[src/rtl/uart_reg_bridge_if.sv]
// Byte and register-bus signals between uart_reg_bridge and its neighbours.
//   master (bridge side): drives rd, wr, txdata, reg_* strobes/address/data, busy, frame_err
//   slave  (environment): drives rxdata, rxdrdy, full, reg_rdata
interface uart_reg_bridge_if;
  logic [7:0] rxdata;
  logic       rxdrdy;
  logic       rd;
  logic [7:0] txdata;
  logic       full;
  logic       wr;
  logic [7:0] reg_addr;
  logic [7:0] reg_wdata;
  logic       reg_wr;
  logic       reg_rd;
  logic [7:0] reg_rdata;
  logic       busy;
  logic       frame_err;

  modport master (
    input  rxdata, rxdrdy, full, reg_rdata,
    output rd, txdata, wr, reg_addr, reg_wdata, reg_wr, reg_rd, busy, frame_err
  );

  modport slave (
    output rxdata, rxdrdy, full, reg_rdata,
    input  rd, txdata, wr, reg_addr, reg_wdata, reg_wr, reg_rd, busy, frame_err
  );
endinterface

[src/rtl/uart_reg_bridge.sv]
// Command responder behind a uart byte interface: decodes 'W' addr data and
// 'R' addr frames into single-cycle register-bus accesses and returns one
// response byte per frame (ACK_BYTE, read data, or ERR_BYTE).
// Ports:
//   clk  - system clock (shared with uart)
//   rst  - synchronous active-high reset
//   bus  - uart_reg_bridge_if.master: rx pop side (rxdata/rxdrdy/rd),
//          tx push side (txdata/full/wr), register bus (reg_*), busy, frame_err
module uart_reg_bridge #(
  parameter int unsigned TIMEOUT  = 1000000,
  parameter int unsigned RD_LAT   = 1,
  parameter logic [7:0]  ERR_BYTE = 8'h3F,
  parameter logic [7:0]  ACK_BYTE = 8'h4B
) (
  input  logic                clk,
  input  logic                rst,
  uart_reg_bridge_if.master   bus
);

  localparam int unsigned     CNT_W    = (TIMEOUT > 1) ? $clog2(TIMEOUT + 1) : 1;
  localparam logic [CNT_W-1:0] CNT_MAX = '1;
  localparam logic [CNT_W-1:0] TO_LIMIT = CNT_W'((TIMEOUT == 0) ? 0 : TIMEOUT - 1);
  localparam logic [3:0]      LAT_END  = 4'(RD_LAT);
  localparam logic [7:0]      OP_W     = 8'h57;
  localparam logic [7:0]      OP_R     = 8'h52;

  typedef enum logic [2:0] {
    S_IDLE, S_ADDR, S_DATA, S_BUS_WR, S_BUS_RD, S_RD_WAIT, S_SEND
  } state_t;

  state_t           state_q, state_d;
  logic             op_wr_q, op_wr_d;
  logic             holdoff_q, holdoff_d;
  logic [CNT_W-1:0] to_cnt_q, to_cnt_d;
  logic [3:0]       lat_q, lat_d;
  logic [7:0]       txdata_q, txdata_d;
  logic [7:0]       reg_addr_q, reg_addr_d;
  logic [7:0]       reg_wdata_q, reg_wdata_d;
  logic             reg_wr_q, reg_wr_d;
  logic             reg_rd_q, reg_rd_d;
  logic             frame_err_q, frame_err_d;

  logic rx_expect;
  logic in_frame;
  logic pop;
  logic push;
  logic timeout_hit;

  // Pop/push strobes are same-cycle handshakes with the uart buffers.
  assign rx_expect = (state_q == S_IDLE) || (state_q == S_ADDR) || (state_q == S_DATA);
  assign in_frame  = (state_q == S_ADDR) || (state_q == S_DATA);
  assign pop       = !rst && rx_expect && bus.rxdrdy && !holdoff_q;
  assign push      = !rst && (state_q == S_SEND) && !bus.full;
  // to_cnt_q holds cycles elapsed since the last pop; frame_err lands on cycle TIMEOUT.
  assign timeout_hit = (TIMEOUT != 0) && in_frame && !pop && (to_cnt_q >= TO_LIMIT);

  // Next-state and output decode.
  always_comb begin
    state_d     = state_q;
    op_wr_d     = op_wr_q;
    holdoff_d   = pop;
    to_cnt_d    = to_cnt_q;
    lat_d       = lat_q;
    txdata_d    = txdata_q;
    reg_addr_d  = reg_addr_q;
    reg_wdata_d = reg_wdata_q;
    frame_err_d = 1'b0;

    // Saturating byte-gap counter, reloaded on every pop.
    if (pop) begin
      to_cnt_d = CNT_W'(1);
    end else if (in_frame && (to_cnt_q != CNT_MAX)) begin
      to_cnt_d = to_cnt_q + CNT_W'(1);
    end

    case (state_q)
      S_IDLE: begin
        if (pop) begin
          if (bus.rxdata == OP_W) begin
            op_wr_d = 1'b1;
            state_d = S_ADDR;
          end else if (bus.rxdata == OP_R) begin
            op_wr_d = 1'b0;
            state_d = S_ADDR;
          end else begin
            txdata_d    = ERR_BYTE;
            frame_err_d = 1'b1;
            state_d     = S_SEND;
          end
        end
      end
      S_ADDR: begin
        if (pop) begin
          reg_addr_d = bus.rxdata;
          state_d    = op_wr_q ? S_DATA : S_BUS_RD;
        end else if (timeout_hit) begin
          frame_err_d = 1'b1;
          state_d     = S_IDLE;
        end
      end
      S_DATA: begin
        if (pop) begin
          reg_wdata_d = bus.rxdata;
          state_d     = S_BUS_WR;
        end else if (timeout_hit) begin
          frame_err_d = 1'b1;
          state_d     = S_IDLE;
        end
      end
      S_BUS_WR: begin
        txdata_d = ACK_BYTE;
        state_d  = S_SEND;
      end
      S_BUS_RD: begin
        lat_d   = 4'd1;
        state_d = S_RD_WAIT;
      end
      S_RD_WAIT: begin
        if (lat_q >= LAT_END) begin
          txdata_d = bus.reg_rdata;
          state_d  = S_SEND;
        end else begin
          lat_d = lat_q + 4'd1;
        end
      end
      S_SEND: begin
        if (push) begin
          state_d = S_IDLE;
        end
      end
      default: state_d = S_IDLE;
    endcase

    reg_wr_d = (state_d == S_BUS_WR);
    reg_rd_d = (state_d == S_BUS_RD);
  end

  // State and output registers.
  always_ff @(posedge clk) begin
    if (rst) begin
      state_q     <= S_IDLE;
      op_wr_q     <= 1'b0;
      holdoff_q   <= 1'b0;
      to_cnt_q    <= '0;
      lat_q       <= 4'd0;
      txdata_q    <= 8'h00;
      reg_addr_q  <= 8'h00;
      reg_wdata_q <= 8'h00;
      reg_wr_q    <= 1'b0;
      reg_rd_q    <= 1'b0;
      frame_err_q <= 1'b0;
    end else begin
      state_q     <= state_d;
      op_wr_q     <= op_wr_d;
      holdoff_q   <= holdoff_d;
      to_cnt_q    <= to_cnt_d;
      lat_q       <= lat_d;
      txdata_q    <= txdata_d;
      reg_addr_q  <= reg_addr_d;
      reg_wdata_q <= reg_wdata_d;
      reg_wr_q    <= reg_wr_d;
      reg_rd_q    <= reg_rd_d;
      frame_err_q <= frame_err_d;
    end
  end

  assign bus.rd        = pop;
  assign bus.wr        = push;
  assign bus.txdata    = txdata_q;
  assign bus.reg_addr  = reg_addr_q;
  assign bus.reg_wdata = reg_wdata_q;
  assign bus.reg_wr    = reg_wr_q;
  assign bus.reg_rd    = reg_rd_q;
  assign bus.frame_err = frame_err_q;
  assign bus.busy      = (state_q != S_IDLE);

endmodule

[src/flat_wrapper.sv]
// flat-port wrapper written by rule: the top's interface ports become plain ports
module uart_reg_bridge_flat 
#(
  parameter int unsigned TIMEOUT  = 1000000,
  parameter int unsigned RD_LAT   = 1,
  parameter logic [7:0]  ERR_BYTE = 8'h3F,
  parameter logic [7:0]  ACK_BYTE = 8'h4B
)
  (clk, rst, bus_rxdata, bus_rxdrdy, bus_full, bus_reg_rdata, bus_rd, bus_txdata, bus_wr, bus_reg_addr, bus_reg_wdata, bus_reg_wr, bus_reg_rd, bus_busy, bus_frame_err);
  uart_reg_bridge_if bus_i ();
  input  logic clk;
  input  logic rst;
  input wire logic [$bits(bus_i.rxdata)-1:0] bus_rxdata;
  input wire logic [$bits(bus_i.rxdrdy)-1:0] bus_rxdrdy;
  input wire logic [$bits(bus_i.full)-1:0] bus_full;
  input wire logic [$bits(bus_i.reg_rdata)-1:0] bus_reg_rdata;
  output wire logic [$bits(bus_i.rd)-1:0] bus_rd;
  output wire logic [$bits(bus_i.txdata)-1:0] bus_txdata;
  output wire logic [$bits(bus_i.wr)-1:0] bus_wr;
  output wire logic [$bits(bus_i.reg_addr)-1:0] bus_reg_addr;
  output wire logic [$bits(bus_i.reg_wdata)-1:0] bus_reg_wdata;
  output wire logic [$bits(bus_i.reg_wr)-1:0] bus_reg_wr;
  output wire logic [$bits(bus_i.reg_rd)-1:0] bus_reg_rd;
  output wire logic [$bits(bus_i.busy)-1:0] bus_busy;
  output wire logic [$bits(bus_i.frame_err)-1:0] bus_frame_err;
  assign bus_i.rxdata = bus_rxdata;
  assign bus_i.rxdrdy = bus_rxdrdy;
  assign bus_i.full = bus_full;
  assign bus_i.reg_rdata = bus_reg_rdata;
  assign bus_rd = bus_i.rd;
  assign bus_txdata = bus_i.txdata;
  assign bus_wr = bus_i.wr;
  assign bus_reg_addr = bus_i.reg_addr;
  assign bus_reg_wdata = bus_i.reg_wdata;
  assign bus_reg_wr = bus_i.reg_wr;
  assign bus_reg_rd = bus_i.reg_rd;
  assign bus_busy = bus_i.busy;
  assign bus_frame_err = bus_i.frame_err;
  uart_reg_bridge #(.TIMEOUT(TIMEOUT), .RD_LAT(RD_LAT), .ERR_BYTE(ERR_BYTE), .ACK_BYTE(ACK_BYTE)) u_core (.clk(clk), .rst(rst), .bus(bus_i));
endmodule
[config.mk]
export PLATFORM = asap7
export DESIGN_NAME = uart_reg_bridge_flat
export DESIGN_NICKNAME = d
export VERILOG_FILES = /design/src/rtl/uart_reg_bridge_if.sv /design/src/rtl/uart_reg_bridge.sv /design/src/flat_wrapper.sv
export SDC_FILE = /design/constraint.sdc
export NUM_CORES = 1
export LEC_CHECK = 0
export BUFFER_PORTS_ARGS = -buffer_cell BUFx4_ASAP7_75t_R
export CORE_MARGIN = 2
export CORE_UTILIZATION = 25
export CORNER = TC
export DETAILED_ROUTE_END_ITERATION = 10
export SLEW_MARGIN = 5
export SYNTH_ARGS = -nofsm -noshare
export SYNTH_HDL_FRONTEND = slang
export SYNTH_SLANG_ARGS = --single-unit
[constraint.sdc]
# times in ps, capacitances in fF
create_clock -name clk -period 950 [get_ports clk]
set_input_delay 190 -clock clk [delete_from_list [all_inputs] [get_ports clk]]
set_output_delay 190 -clock clk [all_outputs]
set_load 2 [all_outputs]
==> reports/results.txt, run 1 <==
Final WL: 799 um
Post_cts resized: 0
WS Path Type: in2out
Tmin final: 531 ps
Post-Place Cell Area: 45.8 sq um
Status: finished, final reports clean
Num CTS Buffers: 5
Setup TNS: 0 ps
Final period util: 55.9%
CP startpoint kind: input pin
Worst vdd ir: 0.000705 V
Area Overhead vs Synth: 18.4%
Predominant post-synthesis flop cell: DFFHQNx1
CP arrival: 341 ps
Final Slew Violations: 0
RSZ-0062 raised after global routing: no
Vias: 2774
Num rows: 45
Synth top cells by count: 56 x DFFHQNx1, 49 x INVx1, 22 x OA211x2
Postcts setup bufs: 0
Grt ovf: 0
Fin area: 46.6 sq um
Cell Area, Synth: 39.3 sq um
Vias in the first global route: 2502
LEAKAGE: 43.7 nW
Initial Utilization: 26.0%
Post-DP HPWL: 603 um
Hold path depth: 1
Synth top area cells: DFFHQNx1 42%, OA211x2 6.5%, INVx1 5.4%
Synth Register Bits: 56
Die area: 274 sq um
CTS root buf: BUFx4
Die X: 16.5 um
Syn avg cell area: 0.130 sq um
Die Span Y: 16.5 um
Share of Yosys cell area claimed by the top area cell type: 41.5%
Worst hold path class: reg2reg
CP endpoint kind: output pin
Worst slew pin tran: 227 ps
Netlist cell types: 30
Worst clock skew: 3.58 ps
Fill count: 686
Max Clk Rate: 1.88 GHz
Final ANT Viol Nets: 0
Max layer used: M5
M2 WL: 368 um
CTS clk-pin slew, worst paths: 28 ps
Clock net sink count: 56
R2r setup slk: 563 ps
DRC Markers: 0
Overall power: 0.149 mW
RD Place Congestion: 0.519
Clk buf depth: 2
Final setup viols: 0
Hold Vio Cnt, Final: 0
Vias per cell: 6.39
Ys Warns: 1
Detailed Route Iter0 Violations: 76
Max-Cap Viols: 0
N_diodes: 0
WL/cell: 1.84 um
First-pass GRT wire length: 1.30 mm
CTS tree: built
DRT Pass-1 Iters: 2
Worst Reg-to-Reg Cells: 5
Crit Path Max Fanout: 7
Wire length on M3: 344 um
Share of cells above drive strength 1: 36.6%
Largest net degree at the start of global routing: 37
DR WL M4: 65 um
Hold worst-path end: u_core.to_cnt_q[19]
Hold Crit Start: u_core.to_cnt_q[19]
Cell with the most instances after synthesis: DFFHQNx1
FFs w/ async S/R, synth: 0%
Reg-to-Reg Start: u_core.state_q[2]
Synth area leader: DFFHQNx1
Reg2Reg Capture Point: u_core.state_q[2]
Seq/Total Area, Yosys: 41.5%
I/O Pins: 50
Total track usage: 3.57%
Rel. slew slack: 29.0%
Final nets: 363
Required time of the critical path: 760 ps
Hold_buf cts: 0
Synthesized Nets: 322
Core area: 152 sq um
Skew-Pair Late Insertion Delay: 60 ps
Syn Inst Count: 302
H-Tree Depth: 2
Port Buffer Count: 49
PD cells: 3190 mW/mm^2
## registers in the layout, indices dropped and copies added (netlist names)
| register | count |
|---|---|
| u_core.bus.reg_wdata | 8 |
| u_core.bus.frame_err | 1 |
| u_core.state_q | 3 |
| u_core.bus.reg_wr | 1 |
| u_core.bus.reg_addr | 8 |
| u_core.op_wr_q | 1 |
| u_core.holdoff_q | 1 |
| u_core.bus.txdata | 8 |
| u_core.to_cnt_q | 20 |
| u_core.bus.reg_rd | 1 |
| u_core.lat_q | 4 |
## worst max path at each step
stage,from,endpoint,slack [ps],depth (start not counted)
floorplan,rst,bus_rd,461,3
global placement,bus_rxdrdy,bus_rd,421,5
detailed placement,bus_rxdrdy,bus_rd,420,5
CTS,bus_rxdrdy,bus_rd,419,5
global route,u_core.state_q[2],bus_rd,407,4
finish,bus_rxdrdy,bus_rd,419,5
## layout by cell type, fill, tap and decap left out
| cell type | Yosys | final |
|---|---|---|
| AND5x1 | 4 | 4 |
| AO221x1 | 1 | 1 |
| AND4x1 | 10 | 10 |
| OR2x2 | 9 | 9 |
| XNOR2x2 | 4 | 4 |
| NOR2x1 | 7 | 7 |
| AO32x1 | 1 | 1 |
| AOI211x1 | 2 | 2 |
| AND3x1 | 8 | 8 |
| INVx1 | 49 | 49 |
| DFFHQNx1 | 56 | 56 |
| OR5x1 | 10 | 10 |
| NAND3x1 | 1 | 1 |
| BUFx2 | 14 | 2 |
| OA211x2 | 22 | 22 |
| AND3x2 | 1 | 1 |
| OAI22x1 | 1 | 1 |
| OR4x1 | 6 | 6 |
| AO21x1 | 12 | 12 |
| NAND2x1 | 21 | 21 |
| AND2x2 | 11 | 11 |
| OA31x2 | 2 | 2 |
| AOI21x1 | 5 | 5 |
| BUFx4 | 0 | 54 |
| BUFx4f | 0 | 1 |
| OR3x1 | 11 | 11 |
| AO31x2 | 1 | 1 |
| XOR2x2 | 7 | 7 |
| OA21x2 | 12 | 12 |
| OAI21x1 | 9 | 9 |
| NOR3x1 | 4 | 4 |
## routing by layer
layer  vias up  global-route usage [%]
M6           0                       0
M5           0                   0.940
M2        1508                    8.79
M7           -                       0
M1        1122                       -
M4          21                    1.68
M3         123                    6.06
## per-stage QoR
stage | cells | setup slack (ps) | util (%) | hold slack, ps
2_1_floorplan | 302 | 461 | - | 50.6
3_3_place_gp | 426 | 421 | 30.2 | 52.4
3_5_place_dp | 426 | 420 | 30.2 | 52.7
4_1_cts | 434 | 419 | 30.7 | 52.8
5_1_grt | 434 | 407 | 30.7 | 54.3
6_report | 434 | 419 | 30.7 | 52.6
## report_power, final
group          internal [mW]  total, mW  leakage, nW  switching [mW]
sequential            0.0761     0.0806         12.3         0.00444
clock                 0.0136     0.0351        0.870          0.0215
combinational         0.0170     0.0329         30.5          0.0159
total                  0.107      0.149         43.7          0.0418
## critical path, cell delays in order
cell,delay (ps)
BUFx4,21
NAND2x1,12
OR4x1,56
INVx1,28
BUFx4,33
## logic make-up after synthesis
family,Yosys count,synth area share [%]
AO/OA/AOI/OAI,68,20.1
XOR/XNOR,11,4.48
flip-flops,56,41.5
AND/OR/NAND/NOR,103,25.5
buffers and inverters,64,8.41
## cell type report
class	count	area (sq um)	share of cell area (%)
Tap cell	90	2.62	5.64
Clock buffer	8	0.773	1.66
Inverter	49	2.14	4.60
Multi-Input combinational cell	182	19.7	42.3
Timing Repair Buffer	49	5.00	10.7
Sequential cell	56	16.3	35.1
Note: power is estimated with default switching activity, not from simulation.
==> inputs of run 2 (changes only) <==
- ABC_AREA: unset -> 1
- clock period: 950 -> 430 ps (I/O delays scaled with it)
==> run 2 against run 1 <==
Synthesized cell count is 23% higher. Worst hold slack got worse by 1.2 ps. First-iteration DRC count shrank 24%. Critical endpoint unchanged.
==> reports/results.txt, run 2 <==
CTS clk-pin slew, worst paths: 32 ps (+4 ps)
Clk buf depth: 2 (unchanged)
Postcts setup bufs: 0 (unchanged)
PD cells: 7420 mW/mm^2 (+130%)
I/O Pins: 50 (unchanged)
Crit Path Max Fanout: 10 (+3)
Max reg flops: 20 (unchanged)
Post_cts resized: 0 (unchanged)
Initial Utilization: 26.0% (about the same)
Worst vdd ir: 0.00161 V (+130%)
Fill count: 776 (+13%)
WS Path Type: reg2out
Largest net degree at the start of global routing: 22 (-41%)
Total track usage: 3.58% (+0.017 points)
Hold Vio Cnt, Final: 0 (unchanged)
Required time of the critical path: 344 ps (-416 ps)
DRC Markers: 0 (unchanged)
DRT Pass-1 Iters: 2 (unchanged)
R2r setup slk: 91 ps (-471 ps)
Max-Cap Viols: 0 (unchanged)
Share of cells above drive strength 1: 30.9% (-5.8 points)
Die X: 17.4 um (+5.0%)
Tmin final: 387 ps
Die Span Y: 17.4 um (+5.0%)
Skew-Pair Late Insertion Delay: 63 ps (+2 ps)
Hold path depth: 1 (unchanged)
Cell with the most instances after synthesis: INVx1
Max Clk Rate: 2.59 GHz
Final setup viols: 0 (unchanged)
Worst clock skew: 4.69 ps (+1.11 ps)
Worst slew pin tran: 158 ps (-68.9 ps)
Final Slew Violations: 0 (unchanged)
CP arrival: 301 ps (-41 ps)
Setup WS post-layout: 43.3 ps (-375 ps)
Worst hold path class: reg2reg
Predominant post-synthesis flop cell: DFFHQNx1
N_diodes: 0 (unchanged)
Wire length on M3: 418 um (+22%)
Vias in the first global route: 2785 (+11%)
Clock net sink count: 56 (unchanged)
Rel. slew slack: 50.5% (+22 points)
Grt ovf: 0 (unchanged)
First-pass GRT wire length: 1.41 mm (+8.3%)
Netlist cell types: 35 (+17%)
Synth top area cells: DFFHQNx1 37%, INVx1 7.3%, AOI21x1 7.3%
Die area: 302 sq um (+10%)
DP Worst Slack: 53.1 ps (-367 ps)
Share of Yosys cell area claimed by the top area cell type: 36.5% (-5.0 points)
FFs w/ async S/R, synth: 0% (unchanged)
WL/cell: 1.68 um (-8.8%)
Inst Count DP: 506 (+19%)
Commonest non-fill, non-tap cells in the layout: 75 x INVx1, 56 x DFFHQNx1, 54 x BUFx4
Final period util: 89.9%
Status: finished, final reports clean
Syn avg cell area: 0.120 sq um (-7.5%)
Synth top cells by count: 75 x INVx1, 56 x DFFHQNx1, 35 x NOR2x1
Synthesized Nets: 391 (+21%)
Vias per cell: 5.77 (-9.8%)
Synth Register Bits: 56 (unchanged)
Largest register by flop count: u_core.to_cnt_q
Worst Reg-to-Reg Cells: 8 (+3)
Final non-filler cell total: 514 (+18%)
M2 WL: 365 um (-0.82%)
CTS root buf: BUFx4
Final WL: 863 um (+8.0%)
Num CTS Buffers: 5 (unchanged)
Final ANT Viol Nets: 0 (unchanged)
RD Place Congestion: 0.545 (+5.0%)
Port Buffer Count: 49 (unchanged)
Final nets: 437 (+20%)
DR WL M4: 44 um (-32%)
Hold_buf cts: 0 (unchanged)
Synth area leader: DFFHQNx1
Detailed Route Iter0 Violations: 58 (-24%)
Syn Inst Count: 371 (+23%)
RSZ-0062 raised after global routing: no
Post-DP HPWL: 684 um (+13%)
CTS tree: built
Area Overhead vs Synth: 17.2%
CP endpoint kind: output pin
Core area: 172 sq um (+14%)
Seq/Total Area, Yosys: 36.5% (-5.0 points)
LEAKAGE: 47.4 nW (+8.3%)
Cell Area, Synth: 44.7 sq um (+14%)
Vias: 2965 (+6.9%)
Commonest non-fill, non-tap cell in the layout: INVx1
Ys Warns: 1 (unchanged)
Max layer used: M5
Num rows: 48 (+6.7%)
H-Tree Depth: 2 (unchanged)
Setup TNS: 0 ps (unchanged)
CP startpoint kind: flip-flop
## run 2: cell types whose count changed after synthesis, moves of 12 or more
cell     before  now
INVx1        49   75
NAND2x1      21   33
OA21x2       12   30
AOI21x1       5   28
NOR2x1        7   35
OA211x2      22    8
## run 2: report_power, final
group | switching [mW] | leakage (nW) | total, mW | internal [mW]
registers | 0.00946 | 12.3 | 0.185 | 0.175
clock network | 0.0538 | 1.19 | 0.0880 | 0.0342
logic | 0.0678 | 33.9 | 0.116 | 0.0478
## run 2: final timing paths
check / start / end
min reg2reg: u_core.bus.txdata[1] / u_core.bus.txdata[1]
max: u_core.state_q[1] / bus_rd
min: u_core.bus.txdata[1] / u_core.bus.txdata[1]
max reg2reg: u_core.to_cnt_q[0] / u_core.to_cnt_q[18]
## run 2: worst max-delay path, stage by stage, from the launching register on
cell      delay [ps]
DFFHQNx1          82
NOR2x1            23
OR3x1             74
INVx6             23
BUFx4             31
## run 2: cells by family (layout without fill, tap and decap cells)
family / count (synthesis) / after routing / synth area share, %
XOR/XNOR: 2 / 2 / 0.718
AND/OR/NAND/NOR: 118 / 118 / 26.5
buffers and inverters: 94 / 141 / 11.4
flip-flops: 56 / 56 / 36.5
AO/OA/AOI/OAI: 101 / 101 / 24.9
## run 2: per-stage QoR
step	hold WS, ps	util [%]	power [mW]	instance area, sq um
final	51.4	30.4	0.389	52.4
after CTS	50.0	30.4	0.393	52.4
after global placement	52.8	29.9	0.308	51.5
after floorplan	51.4	-	0.282	44.7
after global routing	48.8	30.4	0.404	52.4
after detailed placement	53.2	29.9	0.309	51.5
## run 2: layout make-up
cell class / instances / area [sq um] / area share (%)
sequential: 56 / 16.3 / 31.2
multi-input combinational: 221 / 23.3 / 44.4
clock buffer: 6 / 0.714 / 1.36
tap: 96 / 2.80 / 5.34
clock inverter: 2 / 0.219 / 0.417
inverter: 83 / 3.97 / 7.57
timing repair buffer: 50 / 5.09 / 9.71
## run 2: routing by layer
metal	track usage, %	vias to the layer above
M1	-	1257
M5	1.44	0
M4	1.28	37
M6	0	0
M2	7.85	1574
M3	6.88	97
M7	0	-
==> inputs of run 3 (changes only) <==
- ABC_CLOCK_PERIOD_IN_PS: unset -> 430
- CTS_BUF_LIST: unset -> BUFx8_ASAP7_75t_R
==> run 3 against run 2 <==
Critical path depth increased by 2. Global-route usage about the same. Critical path type is now in2out. Wire length unchanged. Non-clock buffer count unchanged.
==> reports/results.txt, run 3 (synthesis gave the netlist of run 2 again) <==
Status: finished, final reports clean
Setup TNS: 0 ps (unchanged)
WS Path Type: in2out
Required time of the critical path: 344 ps (about the same)
Total track usage: 3.58% (-0.0090 points)
Hold Crit Start: u_core.bus.txdata[1]
Commonest non-fill, non-tap cells in the layout: 75 x INVx1, 56 x DFFHQNx1, 49 x BUFx4
Inst Count DP: 506 (unchanged)
Vias per cell: 5.81 (+0.78%)
Final setup viols: 0 (unchanged)
Clk network pwr share: 24.7% (+2.0 points)
Overall power: 0.400 mW (+3.0%)
Final non-filler cell total: 514 (unchanged)
Final nets: 437 (unchanged)
H-Tree Depth: 2 (unchanged)
I/O Pins: 50 (unchanged)
Num CTS Buffers: 5 (unchanged)
Switch share: 33.1% (-0.64 points)
Critical Path, Cell by Cell: BUFx4 > INVx3 > NAND2x1 > OR3x1 > INVx6 > BUFx4
Cell Int Power: 0.268 mW (+4.0%)
Worst clock skew: 3.37 ps (-1.32 ps)
LEAKAGE: 47.7 nW (+0.72%)
CP arrival: 287 ps (-13 ps)
Tmin final: 373 ps (-13.4 ps)
Final ANT Viol Nets: 0 (unchanged)
CP endpoint kind: output pin
Die area: 302 sq um (unchanged)
Worst slew pin tran: 158 ps (+0.0175 ps)
Clock net sink count: 56 (unchanged)
Grt ovf: 0 (unchanged)
First-pass GRT wire length: 1.41 mm (unchanged)
Max Clk Rate: 2.68 GHz (+3.6%)
Comb pwr share: 28.9% (-0.9 points)
Worst vdd ir: 0.00192 V (+19%)
CP startpoint kind: input pin
Port Buffer Count: 49 (unchanged)
Die Span Y: 17.4 um (unchanged)
Rel. slew slack: 50.5% (about the same)
Num rows: 48 (unchanged)
Post_cts resized: 0 (unchanged)
CTS clk-pin slew, worst paths: 20 ps (-12 ps)
Final period util: 86.8% (-3.1 points)
Core area: 172 sq um (unchanged)
Hold Vio Cnt, Final: 0 (unchanged)
Initial Utilization: 26.0% (unchanged)
Crit. Startpoint: rst
Detailed Route Iter0 Violations: 73 (+26%)
DRT Pass-1 Iters: 2 (unchanged)
Worst hold path class: reg2reg
Crit path max-delay cell type: OR3x1
Reg-to-Reg Start: u_core.to_cnt_q[0]
Max reg flops: 20 (unchanged)
Hold_ws: 52.4 ps (+0.983 ps)
RD Place Congestion: 0.545 (unchanged)
Multi-input combinational cell area: 23.3 sq um (unchanged)
Clk buf depth: 2 (unchanged)
Vias in the first global route: 2784 (-0.036%)
CP most frequent cell: BUFx4
Hold_buf cts: 0 (unchanged)
RSZ-0062 raised after global routing: no
Vias: 2988 (+0.78%)
CTS root buf: BUFx8
Skew-Pair Late Insertion Delay: 52 ps (-11 ps)
Final Slew Violations: 0 (unchanged)
N_diodes: 0 (unchanged)
Area Overhead vs Synth: 17.7%
CTS tree: built
CP max stage delay: 73 ps (-10 ps)
Largest register by flop count: u_core.to_cnt_q
Register area: 16.3 sq um (unchanged)
Max-Cap Viols: 0 (unchanged)
Postcts setup bufs: 0 (unchanged)
Crit Path Max Fanout: 21 (+11)
Commonest non-fill, non-tap cell in the layout: INVx1
Sw Pwr: 0.132 mW (+1.0%)
Final WL: 863 um (unchanged)
WL/cell: 1.68 um (unchanged)
Die X: 17.4 um (unchanged)
PD cells: 7610 mW/mm^2 (+2.5%)
Post-DP HPWL: 684 um (unchanged)
DRC Markers: 0 (unchanged)
Fill count: 778 (+0.26%)
Share of cells above drive strength 1: 30.9% (unchanged)
Largest net degree at the start of global routing: 22 (unchanged)
Register share of total power: 46.4% (-1.2 points)
[run 3: cell types whose count changed in the layout (fill, tap and decap cells not counted)]
cell    previous run  this run
BUFx10             1         0
BUFx4             54        49
BUFx8              0         5
INVx2              4         5
[run 3: critical path: cells and delay by family]
family / cells / cell delay (ps)
buf+inv: 4 / 102
simple gates: 2 / 93
[run 3: path summary, 6_finish.rpt]
path                          endpoint  slack [ps]  cells past startpoint
hold reg to reg   u_core.bus.txdata[1]          52                      1
setup / recovery                bus_rd          57                      6
hold / removal    u_core.bus.txdata[1]          52                      1
setup reg to reg   u_core.to_cnt_q[18]          96                      8
[run 3: metal layers]
layer / vias to the layer above / global-route usage (%) / wire length (um)
M7: - / 0 / 0
M6: 0 / 0 / 0
M5: 0 / 1.04 / 29
M4: 34 / 1.55 / 47
M3: 94 / 6.94 / 421
M2: 1603 / 7.84 / 365
M1: 1257 / - / -
[run 3: final cells by class]
cell class                 instances  share of cell area [%]
sequential                        56                    31.0
multi-input combinational        221                    44.2
tap                               96                    5.32
inverter                          83                    7.54
clock inverter                     3                   0.527
clock buffer                       5                    1.66
timing repair buffer              50                    9.67
[run 3: power by group through the flow]
| stage | clock, mW | combinational (mW) | sequential, mW |
|---|---|---|---|
| 3_5_place_dp | 0 | 0.117 | 0.192 |
| 3_3_place_gp | 0 | 0.117 | 0.192 |
| 4_1_cts | 0.102 | 0.117 | 0.186 |
| 6_report | 0.0988 | 0.116 | 0.186 |
| 2_1_floorplan | 0 | 0.0920 | 0.190 |
| 5_1_grt | 0.107 | 0.122 | 0.186 |
[run 3: stage by stage]
stage	worst slack [ps]	cell area [sq um]	utilization, %
floorplan	125	44.7	-
global placement	59.0	51.5	29.9
detailed placement	53.1	51.5	29.9
CTS	55.8	52.6	30.6
global route	45.7	52.6	30.6
finish	56.8	52.6	30.6
